<file path="src/rtl/keypad_scanner.sv">
// 4x4 matrix keypad scanner: drives one active-low column per scan tick,
// debounces press and release of the captured row, and reports the key code.
module keypad_scanner #(
    parameter logic [15:0] SCAN_DIV       = 16'd50000,
    parameter logic [3:0]  DEBOUNCE_TICKS = 4'd10
) (
    input  logic       clk,
    input  logic       reset,
    input  logic [3:0] rows,
    output logic [3:0] cols,
    output logic [3:0] key,
    output logic       key_valid,
    output logic       key_held
);

    localparam int unsigned DIV_W  = 16;
    localparam int unsigned CNT_W  = 4;
    localparam int unsigned LINE_W = 4;
    localparam int unsigned IDX_W  = 2;

    typedef enum logic [1:0] {
        SCAN     = 2'd0,
        DEBOUNCE = 2'd1,
        HELD     = 2'd2,
        RELEASE  = 2'd3
    } state_t;

    state_t              state;
    logic [LINE_W-1:0]   sync_meta;
    logic [LINE_W-1:0]   row_sync;
    logic [DIV_W-1:0]    div_cnt;
    logic [IDX_W-1:0]    col_idx;
    logic [IDX_W-1:0]    cap_row;
    logic [CNT_W-1:0]    dcnt;

    logic                tick_c;
    logic                any_low_c;
    logic [IDX_W-1:0]    low_row_c;
    logic                cap_low_c;
    logic [CNT_W-1:0]    dcnt_inc_c;
    logic [IDX_W-1:0]    col_next_c;
    logic [LINE_W-1:0]   cols_next_c;

    // Hex code printed on the key at row r, column c.
    function automatic logic [3:0] key_code(input logic [IDX_W-1:0] r,
                                            input logic [IDX_W-1:0] c);
        logic [3:0] code;
        case ({r, c})
            4'h0: code = 4'h1;
            4'h1: code = 4'h2;
            4'h2: code = 4'h3;
            4'h3: code = 4'hA;
            4'h4: code = 4'h4;
            4'h5: code = 4'h5;
            4'h6: code = 4'h6;
            4'h7: code = 4'hB;
            4'h8: code = 4'h7;
            4'h9: code = 4'h8;
            4'hA: code = 4'h9;
            4'hB: code = 4'hC;
            4'hC: code = 4'hE;
            4'hD: code = 4'h0;
            4'hE: code = 4'hF;
            default: code = 4'hD;
        endcase
        return code;
    endfunction

    // Two-flop synchronizer; idle (pulled-up) lines read as ones.
    always_ff @(posedge clk) begin
        if (reset) begin
            sync_meta <= 4'b1111;
            row_sync  <= 4'b1111;
        end else begin
            sync_meta <= rows;
            row_sync  <= sync_meta;
        end
    end

    // Free-running scan divider.
    always_ff @(posedge clk) begin
        if (reset) begin
            div_cnt <= '0;
        end else if (tick_c) begin
            div_cnt <= '0;
        end else begin
            div_cnt <= div_cnt + DIV_W'(1);
        end
    end

    assign tick_c      = (div_cnt == SCAN_DIV - DIV_W'(1));
    assign any_low_c   = ~(&row_sync);
    assign cap_low_c   = ~row_sync[cap_row];
    assign dcnt_inc_c  = dcnt + CNT_W'(1);
    assign col_next_c  = col_idx + IDX_W'(1);
    assign cols_next_c = ~(LINE_W'(1) << col_next_c);

    // Lowest-index low row wins when several are active.
    always_comb begin
        low_row_c = 2'd0;
        if (!row_sync[0]) begin
            low_row_c = 2'd0;
        end else if (!row_sync[1]) begin
            low_row_c = 2'd1;
        end else if (!row_sync[2]) begin
            low_row_c = 2'd2;
        end else if (!row_sync[3]) begin
            low_row_c = 2'd3;
        end
    end

    // Scan/debounce FSM; everything but key_valid advances only on a tick.
    always_ff @(posedge clk) begin
        if (reset) begin
            state     <= SCAN;
            col_idx   <= '0;
            cols      <= 4'b1110;
            cap_row   <= '0;
            dcnt      <= '0;
            key       <= 4'h0;
            key_valid <= 1'b0;
            key_held  <= 1'b0;
        end else begin
            key_valid <= 1'b0;
            if (tick_c) begin
                case (state)
                    SCAN: begin
                        if (any_low_c) begin
                            cap_row <= low_row_c;
                            dcnt    <= '0;
                            state   <= DEBOUNCE;
                        end else begin
                            col_idx <= col_next_c;
                            cols    <= cols_next_c;
                        end
                    end
                    DEBOUNCE: begin
                        if (cap_low_c) begin
                            dcnt <= dcnt_inc_c;
                            if (dcnt_inc_c == DEBOUNCE_TICKS) begin
                                state     <= HELD;
                                key       <= key_code(cap_row, col_idx);
                                key_valid <= 1'b1;
                                key_held  <= 1'b1;
                            end
                        end else begin
                            dcnt  <= '0;
                            state <= SCAN;
                        end
                    end
                    HELD: begin
                        if (!cap_low_c) begin
                            dcnt  <= '0;
                            state <= RELEASE;
                        end
                    end
                    RELEASE: begin
                        if (!cap_low_c) begin
                            dcnt <= dcnt_inc_c;
                            if (dcnt_inc_c == DEBOUNCE_TICKS) begin
                                state    <= SCAN;
                                key_held <= 1'b0;
                                col_idx  <= col_next_c;
                                cols     <= cols_next_c;
                            end
                        end else begin
                            dcnt  <= '0;
                            state <= HELD;
                        end
                    end
                    default: state <= SCAN;
                endcase
            end
        end
    end

endmodule

</file>
<file path="config.mk">
export PLATFORM = asap7
export DESIGN_NAME = keypad_scanner
export DESIGN_NICKNAME = d
export VERILOG_FILES = /design/src/rtl/keypad_scanner.sv
export SDC_FILE = /design/constraint.sdc
export NUM_CORES = 1
export LEC_CHECK = 0
export ABC_AREA = 1
export BUFFER_PORTS_ARGS = -buffer_cell BUFx2_ASAP7_75t_R
export CORE_MARGIN = 1
export CORE_UTILIZATION = 25
export CORNER = BC
export DETAILED_ROUTE_END_ITERATION = 7
export SETUP_SLACK_MARGIN = 50.0
export SLEW_MARGIN = 20
export SYNTH_ARGS = -nofsm -noshare
export SYNTH_HDL_FRONTEND = slang
export SYNTH_SLANG_ARGS = --single-unit
</file>
<file path="constraint.sdc">
# times in ps, capacitances in fF
create_clock -name clk -period 290 [get_ports clk]
set_clock_uncertainty 10 [all_clocks]
set_input_delay 29 -clock clk [delete_from_list [all_inputs] [get_ports clk]]
set_output_delay 29 -clock clk [all_outputs]
set_load 5 [all_outputs]
</file>
==> impl_results.md, run 1 <==
- Status: finished, final reports clean
- Crit. End Element: flip-flop
- MaxCap Viol Count: 0
- Setup violators final: 0
- Internal power: about 0.28 mW
- Post-CTS Setup Bufs: 0
- Hold path depth: 2
- Share of layout cells above drive strength 1: 0.2052
- Sequential share of the synthesized area: 0.3251
- Sink Count: 44
- Final Hold Viols: 0
- Reg-to-reg startpoint: cap_row[1]
- Gpl congestion: ~0.52
- TritonCTS clock tree: done
- Initial drt markers: 42
- Antenna viol nets, final: 0
- Critical Path AT: about 250 ps
- # fillers: about 700
- Crit path kind: flip-flop to flip-flop
- Die W: about 15 um
- CTS Root Buffer Type: BUFx4
- Total CTS buffers: 5
- DRC Markers: 0
- First drt pass iteration count: 2
- Placed Cells: between 400 and 500
- Row count: 46
- WP data required: ~310 ps
- Sw Share: 0.2403
- Clock network fraction of total power: 0.310
- Worst Setup SP: cap_row[1]
- Number of diodes: 0
- # IOs: 16
- Die H: approximately 15 um
- Storage element area: roughly 13 um2
- H-tree depth: 2
- Slew margin rel.: 0.7005
- Detailed Route WL: about 600 um
- HPWL after DPL: ~490 um
- Clock slew at reported path FFs: between 15 and 20 ps
- P_sw: 0.08964 mW
- Mapped Cells: 325
- Cell count of the worst reg-to-reg path: 8
- Via/cell ratio: 5.498
- Pin count of the biggest net entering global routing: 21
- Clock Tree Buf Depth: 2
- Post-Route Utilization: 0.2802
- Logic gate share of total power: 0.063
- Setup ws final: between 60 and 70 ps
- Overall power: 0.3730 mW
- Power Dens Cells: about 8600 mW/mm2
- Vias in the first global route: roughly 2.4k
- Core area: 155.6 um2
- Sequential share of power: 0.627
- Most common cell after layout, fill and taps aside: NAND2x1
- Worst-Skew Late Latency: about 43 ps
- Routed length per instance: about 1.4 um
- Largest fanout on the critical path: 10
- Area Overhead vs Synth: 10.45%
- Tot GR Track Use: 0.03736
- Post-route non-filler standard cell count: 438
- Mean Syn Cell Area: between 0.1 and 0.15 um2
- Via Count: 2408
- Final Cycle Share: 0.7879
- Post-layout minimum cycle time: about 230 ps
- Setup total negative slack: 0 ps
- RSZ-0062 raised after global routing: false
- Syn_nets: between 300 and 400
- Initial core utilization: 0.2537
- Total number of yosys warnings: 1
- Post-placement worst setup slack: approximately 60 ps
- Slew @ Worst Pin: between 90 and 100 ps
- Synthesized cell area: a little under 40 um2
- Yosys reg bits: 44
- Die area: 212.1 um2
- Startpoint Class: flip-flop
- Highest clock rate: roughly 4400 MHz
- Beginning of the worst hold path: reset
- First-pass GRT wire length: ~1000 um
- Leading cell types in the layout, fill and taps excluded: 59 x NAND2x1, 47 x INVx1, 43 x DFFHQNx1
- Final Max Tran Viols: 0
- Overflow after GRT: 0
- Max VDD drop: between 2 and 2.5 mV
- Worst Hold Class: primary input to flip-flop
- I/O Buffers: 15
- Multi-input logic area: approximately 23 um2
- Cell leakage power: between 20 and 30 nW
- Synth cell types: 27
- Nets: 353
-- metrics by stage --
step | hold slack, ps | instance area [um2]
3_3_place_gp | 20.68 | 42.41
2_1_floorplan | 20.38 | 39.47
4_1_cts | 0.2633 | 43.29
5_1_grt | 10.22 | 43.59
3_5_place_dp | 20.66 | 42.41
6_report | 8.042 | 43.59
-- kinds of logic after synthesis --
kind of cell / count (synthesis) / share of synthesized area
AOI/OAI and AO/OA: 53 / 0.1485
xor gates and xnor gates: 7 / 0.02844
buffers and inverters: 59 / 0.08090
DFF: 44 / 0.3251
and+or+nand+nor: 162 / 0.4171
-- per-layer routing --
layer	up-vias	GRT usage	wire (um)
M6	0	0	0
M7	-	0	0
M5	0	0.006656	9
M3	68	0.07416	296
M4	15	0.01390	36
M2	1269	0.08628	265
M1	1056	-	-
-- Yosys cell counts, drive strengths merged --
master  instances  area share
BUF             9       0.023
XOR2            7       0.028
INV            50       0.058
NOR2           48        0.12
DFFHQN         44        0.33
OAI21          14       0.041
OR2             6       0.013
OA21            6       0.016
AOI22           2      0.0074
AND3           13       0.029
OR3             1      0.0022
NAND2          64        0.15
OR4             1      0.0026
OA211           1      0.0030
NOR3            2      0.0081
AND2            5       0.011
AOI21          20       0.059
AND4            3      0.0078
AO21           10       0.022
NAND3          19       0.077
-- worst max-delay path, stage by stage (launching register included) --
cell	delay (ps)
DFFHQNx1	67
INVx1	29
OAI21x1	13
NOR2x1	17
OAI21x1	13
INVx1	13
NOR2x2	20
OR2x2	24
AOI21x1	8
-- state kept, by name, indices dropped and copies added, names as in the netlist --
register   cells
row_sync       4
dcnt           4
key_held       1
div_cnt       16
key            4
cap_row        2
key_valid      1
state          2
cols           4
col_idx        2
sync_meta      4
-- power by group through the flow --
stage	Clock (mW)	Sequential [mW]	Combinational, mW
floorplan	0	0.242	0.0184
global placement	0	0.243	0.0213
detailed placement	0	0.242	0.0214
CTS	0.119	0.234	0.0226
global route	0.125	0.234	0.0249
finish	0.116	0.234	0.0234
-- final cells by class --
| class | instances | share of cell area |
|---|---|---|
| multi-input cells | 222 | 0.5378 |
| flip-flops and latches | 44 | 0.2946 |
| well taps | 92 | 0.06154 |
| inverters | 50 | 0.05217 |
| repair buffers | 24 | 0.04047 |
| clock buffers | 5 | 0.01171 |
| clock inverters | 1 | 0.001672 |
-- worst paths after layout --
path	slack [ps]	to
setup / recovery	61	dcnt[1]
hold / removal	8	dcnt[3]
hold reg to reg	21	row_sync[1]
setup reg to reg	61	dcnt[1]
-- what timing repair did --
action,4_1_cts,5_1_grt
gates resized for setup,0,1
setup endpoints to repair,0,3
hold endpoints to repair,4,4
hold buffers,4,4
Note: power is estimated with default switching activity, not from simulation.
==> run 2: changes to the inputs <==
Clock period 290 ps to 240 ps, I/O delays scaled along.
==> run 2 against run 1 <==
First-iteration DRC count rose by 31%. Worst setup slack got worse by 17 ps. Sequential share of layout area fell by 3.8 points. Total power rose by 57%. Cell count rose by 13%. Cell area rose by 16%. Clock power rose by 130%. Sequential power rose by 21%. Non-clock buffer count rose by 55. Combinational power rose by 58%. Count of clock-buffer cells in the layout rose by 3. Largest power group unchanged. Highest routed layer unchanged.
==> impl_results.md, run 2 (same netlist as run 1, synthesis figures left out) <==
- Sw Share: 0.2061 (-0.03423)
- Logic gate share of total power: 0.063 (about the same)
- Status: finished, final reports clean
- Antenna viol nets, final: 0 (unchanged)
- Final Cell Area: 50.42 um2 (+16%)
- MaxCap Viol Count: 0 (unchanged)
- Via Count: 2708 (+12%)
- Slew @ Worst Pin: 61.24 ps (-34.60 ps)
- Highest clock rate: 5124 MHz (+17%)
- Clock Tree Buf Depth: 2 (unchanged)
- Gpl congestion: 0.5124 (-1.7%)
- First drt pass iteration count: 2 (unchanged)
- Internal power: 0.4660 mW (+64%)
- Placed Cells: 430 (+1.4%)
- Share of layout cells above drive strength 1: 0.3747 (+0.1695)
- Overflow after GRT: 0 (unchanged)
- P_sw: 0.1209 mW (+35%)
- Post-route non-filler standard cell count: 495 (+13%)
- Routed length per instance: 1.366 um (-1.5%)
- Worst Hold Class: primary input to flip-flop
- Row count: 46 (unchanged)
- Storage element area: 12.96 um2 (+0.91%)
- Vias in the first global route: 2628 (+9.7%)
- Most flop-heavy register: div_cnt
- Post-Route Utilization: 0.3240 (+0.04385)
- Sink Count: 44 (unchanged)
- Setup violators final: 0 (unchanged)
- Die area: 212.1 um2 (unchanged)
- TritonCTS clock tree: done
- # fillers: 694 (-1.3%)
- Via/cell ratio: 5.471 (-0.49%)
- WP data required: 271 ps (-39 ps)
- Final Max Tran Viols: 0 (unchanged)
- Max VDD drop: 5.804 mV (+160%)
- Final Hold Viols: 0 (unchanged)
- Post-layout minimum cycle time: 195.2 ps (-33.35 ps)
- Slew margin rel.: 0.8086 (+0.1081)
- Initial core utilization: 0.2537 (unchanged)
- Clock slew at reported path FFs: 21 ps (+2 ps)
- Setup total negative slack: 0 ps (unchanged)
- Pin count of the biggest net entering global routing: 20 (-4.8%)
- Hold path depth: 3 (+1)
- M4 wire len: 34 um (-5.6%)
- RSZ-0062 raised after global routing: true
- Most common cell after layout, fill and taps aside: NAND2x1
- Crit. End Element: flip-flop
- Worst Hold Slack: 5.759 ps (-2.282 ps)
- Clock network fraction of total power: 0.457 (+0.147)
- Dpl cell area: 43.20 um2 (+1.9%)
- Initial drt markers: 55 (+31%)
- First-pass GRT wire length: 1106 um (+5.8%)
- I/O Buffers: 15 (unchanged)
- Cell leakage power: 36.18 nW (+38%)
- DR WL M3: 355 um (+20%)
- Startpoint Class: flip-flop
- Nets: 408 (+16%)
- HPWL after DPL: 498.6 um (+1.8%)
- Multi-input logic area: 24.03 um2 (+2.5%)
- Worst-Skew Late Latency: 44 ps (about the same)
- Final Cycle Share: 0.8132 (+0.02521)
- Power Dens Cells: 11640 mW/mm2 (+36%)
- Sequential share of power: 0.480 (-0.147)
- Number of flip-flops under the largest register name: 16 (unchanged)
- Largest fanout on the critical path: 4 (-6)
- Leading cell types in the layout, fill and taps excluded: 56 x NAND2x1, 50 x BUFx3, 42 x INVx1
- Total CTS buffers: 5 (unchanged)
- # IOs: 16 (unchanged)
- Die H: 14.56 um (unchanged)
- DRC Markers: 0 (unchanged)
- Core area: 155.6 um2 (unchanged)
- Die W: 14.56 um (unchanged)
- WL M2: 277 um (+4.5%)
- Critical Path AT: 227 ps (-23 ps)
- H-tree depth: 2 (unchanged)
- Area Overhead vs Synth: 27.74%
- Detailed Route WL: 676 um (+11%)
- Number of diodes: 0 (unchanged)
- Tot GR Track Use: 0.03983 (+0.002473)
- Cell count of the worst reg-to-reg path: 9 (+1)
- CTS Root Buffer Type: BUFx4
- Crit path kind: flip-flop to flip-flop
==> run 2: worst paths after layout <==
kind / from / endpoint / slack, ps
max: cap_row[0] / dcnt[1] / 45
min: reset / dcnt[3] / 6
max reg2reg: cap_row[0] / dcnt[1] / 45
min reg2reg: sync_meta[0] / row_sync[0] / 21
==> run 2: power groups by stage <==
stage | Clock [mW] | Sequential (mW) | Combinational [mW]
after global routing | 0.281 | 0.282 | 0.0385
after CTS | 0.273 | 0.282 | 0.0344
after floorplan | 0 | 0.293 | 0.0222
final | 0.269 | 0.282 | 0.0369
after detailed placement | 0 | 0.293 | 0.0261
after global placement | 0 | 0.293 | 0.0262
==> run 2: timing repair <==
action	in CTS	in global routing
hold endpoints to repair	4	0
gates cloned	0	0
setup endpoints to repair	27	22
hold buffers	8	0
resized for setup	18	3
pin swaps	35	20
setup buffers	37	12
==> run 2: metal layers <==
layer | track usage | part of all wire | up-vias
M1 | - | - | 1167
M2 | 0.08620 | 0.41 | 1454
M3 | 0.08484 | 0.53 | 72
M4 | 0.01390 | 0.050 | 15
M5 | 0.006852 | 0.013 | 0
M6 | 0 | 0 | 0
M7 | 0 | 0 | -
==> run 2: critical path: stages (launching register included) <==
cell and delay, ps:
DFFHQNx1 49, BUFx6f 20, OAI21x1 12, NOR2x1 17
BUFx3 17, OAI21x1 14, BUFx6f 17, NAND2x2 11
NAND3x1 16, AOI21x1 8
==> run 2: cell type report <==
class                      instances  area share
multi-input combinational        222      0.4766
timing repair buffer              79      0.1368
tap                               92     0.05321
inverter                          50     0.04656
sequential                        44      0.2571
clock buffer                       8     0.02979
==> run 2: stage by stage <==
stage	total power, mW	worst slack (ps)
after floorplan	0.3150	35.94
after global placement	0.3193	26.81
after detailed placement	0.3193	22.75
after CTS	0.5895	42.75
after global routing	0.6012	40.63
final	0.5869	44.84
==> run 3: changes to the inputs <==
Clock period 240 ps to 175 ps, I/O delays scaled along.
==> run 3 against run 2 <==
The flow now finishes with violations (negative setup slack). Critical endpoint is now state[0]. Global-route usage is 0.48 points higher. Combinational power is 62% higher. Fmax is 3.4% higher. First-iteration DRC count is 25% lower. Via count is 6.6% higher. Clock power is 12% lower. Sequential power is 37% higher. Worst setup slack worse by 59 ps. Die area stayed put. Flip-flop and latch count stayed put. Register-to-register slack worse by 59 ps.
==> impl_results.md, run 3 (same netlist as run 1, synthesis figures left out) <==
- Die H: 14.56 um (unchanged)
- Status: complete, but fails checks
- Highest clock rate: 5300 MHz (+3.4%)
- Setup ws final: -13.69 ps (-58.54 ps)
- # fillers: 718 (+3.5%)
- CTS Root Buffer Type: BUFx4
- Post-Route Utilization: 0.3657 (+0.04170)
- DRC Markers: 0 (unchanged)
- Clock slew at reported path FFs: 18 ps (-3 ps)
- HPWL after DPL: 554.3 um (+11%)
- I/O Buffers: 15 (unchanged)
- Number of flip-flops under the largest register name: 16 (unchanged)
- Row count: 46 (unchanged)
- Via/cell ratio: 5.241 (-4.2%)
- Tot GR Track Use: 0.04459 (+0.004760)
- Die area: 212.1 um2 (unchanged)
- RSZ-0062 raised after global routing: true
- Startpoint Class: flip-flop
- Final Hold Viols: 0 (unchanged)
- Most flop-heavy register: div_cnt
- Leading cell types in the layout, fill and taps excluded: 104 x BUFx3, 49 x NAND2x1, 38 x DFFHQNx1
- Largest fanout on the critical path: 5 (+1)
- Sink Count: 44 (unchanged)
- # IOs: 16 (unchanged)
- Detailed Route WL: 720 um (+6.5%)
- Vias in the first global route: 2860 (+8.8%)
- Die W: 14.56 um (unchanged)
- Max VDD drop: 4.167 mV (-28%)
- Clock Tree Buf Depth: 2 (unchanged)
- Final Max Tran Viols: 0 (unchanged)
- Total CTS buffers: 5 (unchanged)
- Pin count of the biggest net entering global routing: 20 (unchanged)
- Crit. End Element: flip-flop
- Worst Hold Slack: 1.005 ps (-4.754 ps)
- First-pass GRT wire length: 1239 um (+12%)
- Most common cell after layout, fill and taps aside: BUFx3
- Routed length per instance: 1.307 um (-4.3%)
- Crit path kind: flip-flop to flip-flop
- Final Cycle Share: 1.078 (+0.2651)
- TritonCTS clock tree: done
- H-tree depth: 2 (unchanged)
- Storage element area: 12.92 um2 (-0.34%)
- First drt pass iteration count: 2 (unchanged)
- Overflow after GRT: 0 (unchanged)
- Multi-input logic area: 25.43 um2 (+5.8%)
- Worst-Skew Late Latency: 43 ps (about the same)
- Power Dens Cells: 12010 mW/mm2 (+3.1%)
- Slew margin rel.: 0.8500 (+0.04133)
- Area Overhead vs Synth: 44.18%
- WP data required: 197 ps (-74 ps)
- Antenna viol nets, final: 0 (unchanged)
- Slew @ Worst Pin: 48.01 ps (-13.22 ps)
- Worst Hold Class: primary input to flip-flop
- Share of layout cells above drive strength 1: 0.4967 (+0.1220)
- Initial drt markers: 41 (-25%)
- MaxCap Viol Count: 0 (unchanged)
- Nets: 465 (+14%)
- Post-layout minimum cycle time: 188.7 ps (-6.463 ps)
- Setup violators final: 30 (+30)
- Failing checks: negative setup slack
- Via Count: 2888 (+6.6%)
- Core area: 155.6 um2 (unchanged)
- Number of diodes: 0 (unchanged)
- Critical Path AT: 211 ps (-16 ps)
- Initial core utilization: 0.2537 (unchanged)
- Gpl congestion: 0.5203 (+1.5%)
- Setup total negative slack: -265.3 ps (-265.3 ps)
- Cell leakage power: 44.69 nW (+24%)
run 3: worst paths after layout:
kind	slack [ps]	start	end	cells after the start
min reg2reg	21	sync_meta[0]	row_sync[0]	1
max	-14	cap_row[0]	state[0]	11
min	1	rows[3]	sync_meta[3]	4
max reg2reg	-14	cap_row[0]	state[0]	11
run 3: stage by stage:
stage	power [mW]	cells	worst slack, ps	instance area, um2
2_1_floorplan	0.4326	325	-28.91	40.15
3_3_place_gp	0.4487	496	-17.48	49.66
3_5_place_dp	0.4489	496	-20.58	49.66
4_1_cts	0.6843	536	-16.26	54.89
5_1_grt	0.7005	551	-21.45	56.91
6_report	0.6833	551	-13.69	56.91
run 3: cell type report:
type	instances	share of cell area
clock buffers	7	0.01435
inverters	50	0.04432
multi-input cells	222	0.4468
well taps	92	0.04714
flip-flops and latches	44	0.2270
repair buffers	136	0.2203
run 3: report_power, final:
| part | internal [mW] | switching, mW | total, mW |
|---|---|---|---|
| Combinational | 0.0296 | 0.0301 | 0.0597 |
| Clock | 0.115 | 0.122 | 0.237 |
| Sequential | 0.382 | 0.00513 | 0.387 |
| Total | 0.526 | 0.157 | 0.683 |
run 3: timing repair:
item | 4_1_cts | 5_1_grt
setup endpoints to repair | 46 | 46
pin swaps | 37 | 33
endpoints found under the hold margin | 17 | 2
gates resized for setup | 42 | 13
gates cloned | 0 | 0
hold buffers | 9 | 2
setup buffers | 24 | 13
run 3: worst max-delay path, cell delays in order (launching register included):
cell and delay, ps:
DFFHQNx1 40, BUFx6f 17, INVx6 7, NOR2x2 11
BUFx3 15, OAI21x1 8, AOI21x1 13, INVx2 10
BUFx3 15, AOI21x1 12, OAI21x1 10, AOI21x1 9
run 3: layer usage:
| layer | vias to the layer above | global-route usage | wire length [um] |
|---|---|---|---|
| M1 | 1276 | - | - |
| M2 | 1531 | 0.09995 | 306 |
| M3 | 69 | 0.09320 | 378 |
| M4 | 12 | 0.01390 | 27 |
| M5 | 0 | 0.007831 | 8 |
| M6 | 0 | 0 | 0 |
| M7 | - | 0 | 0 |
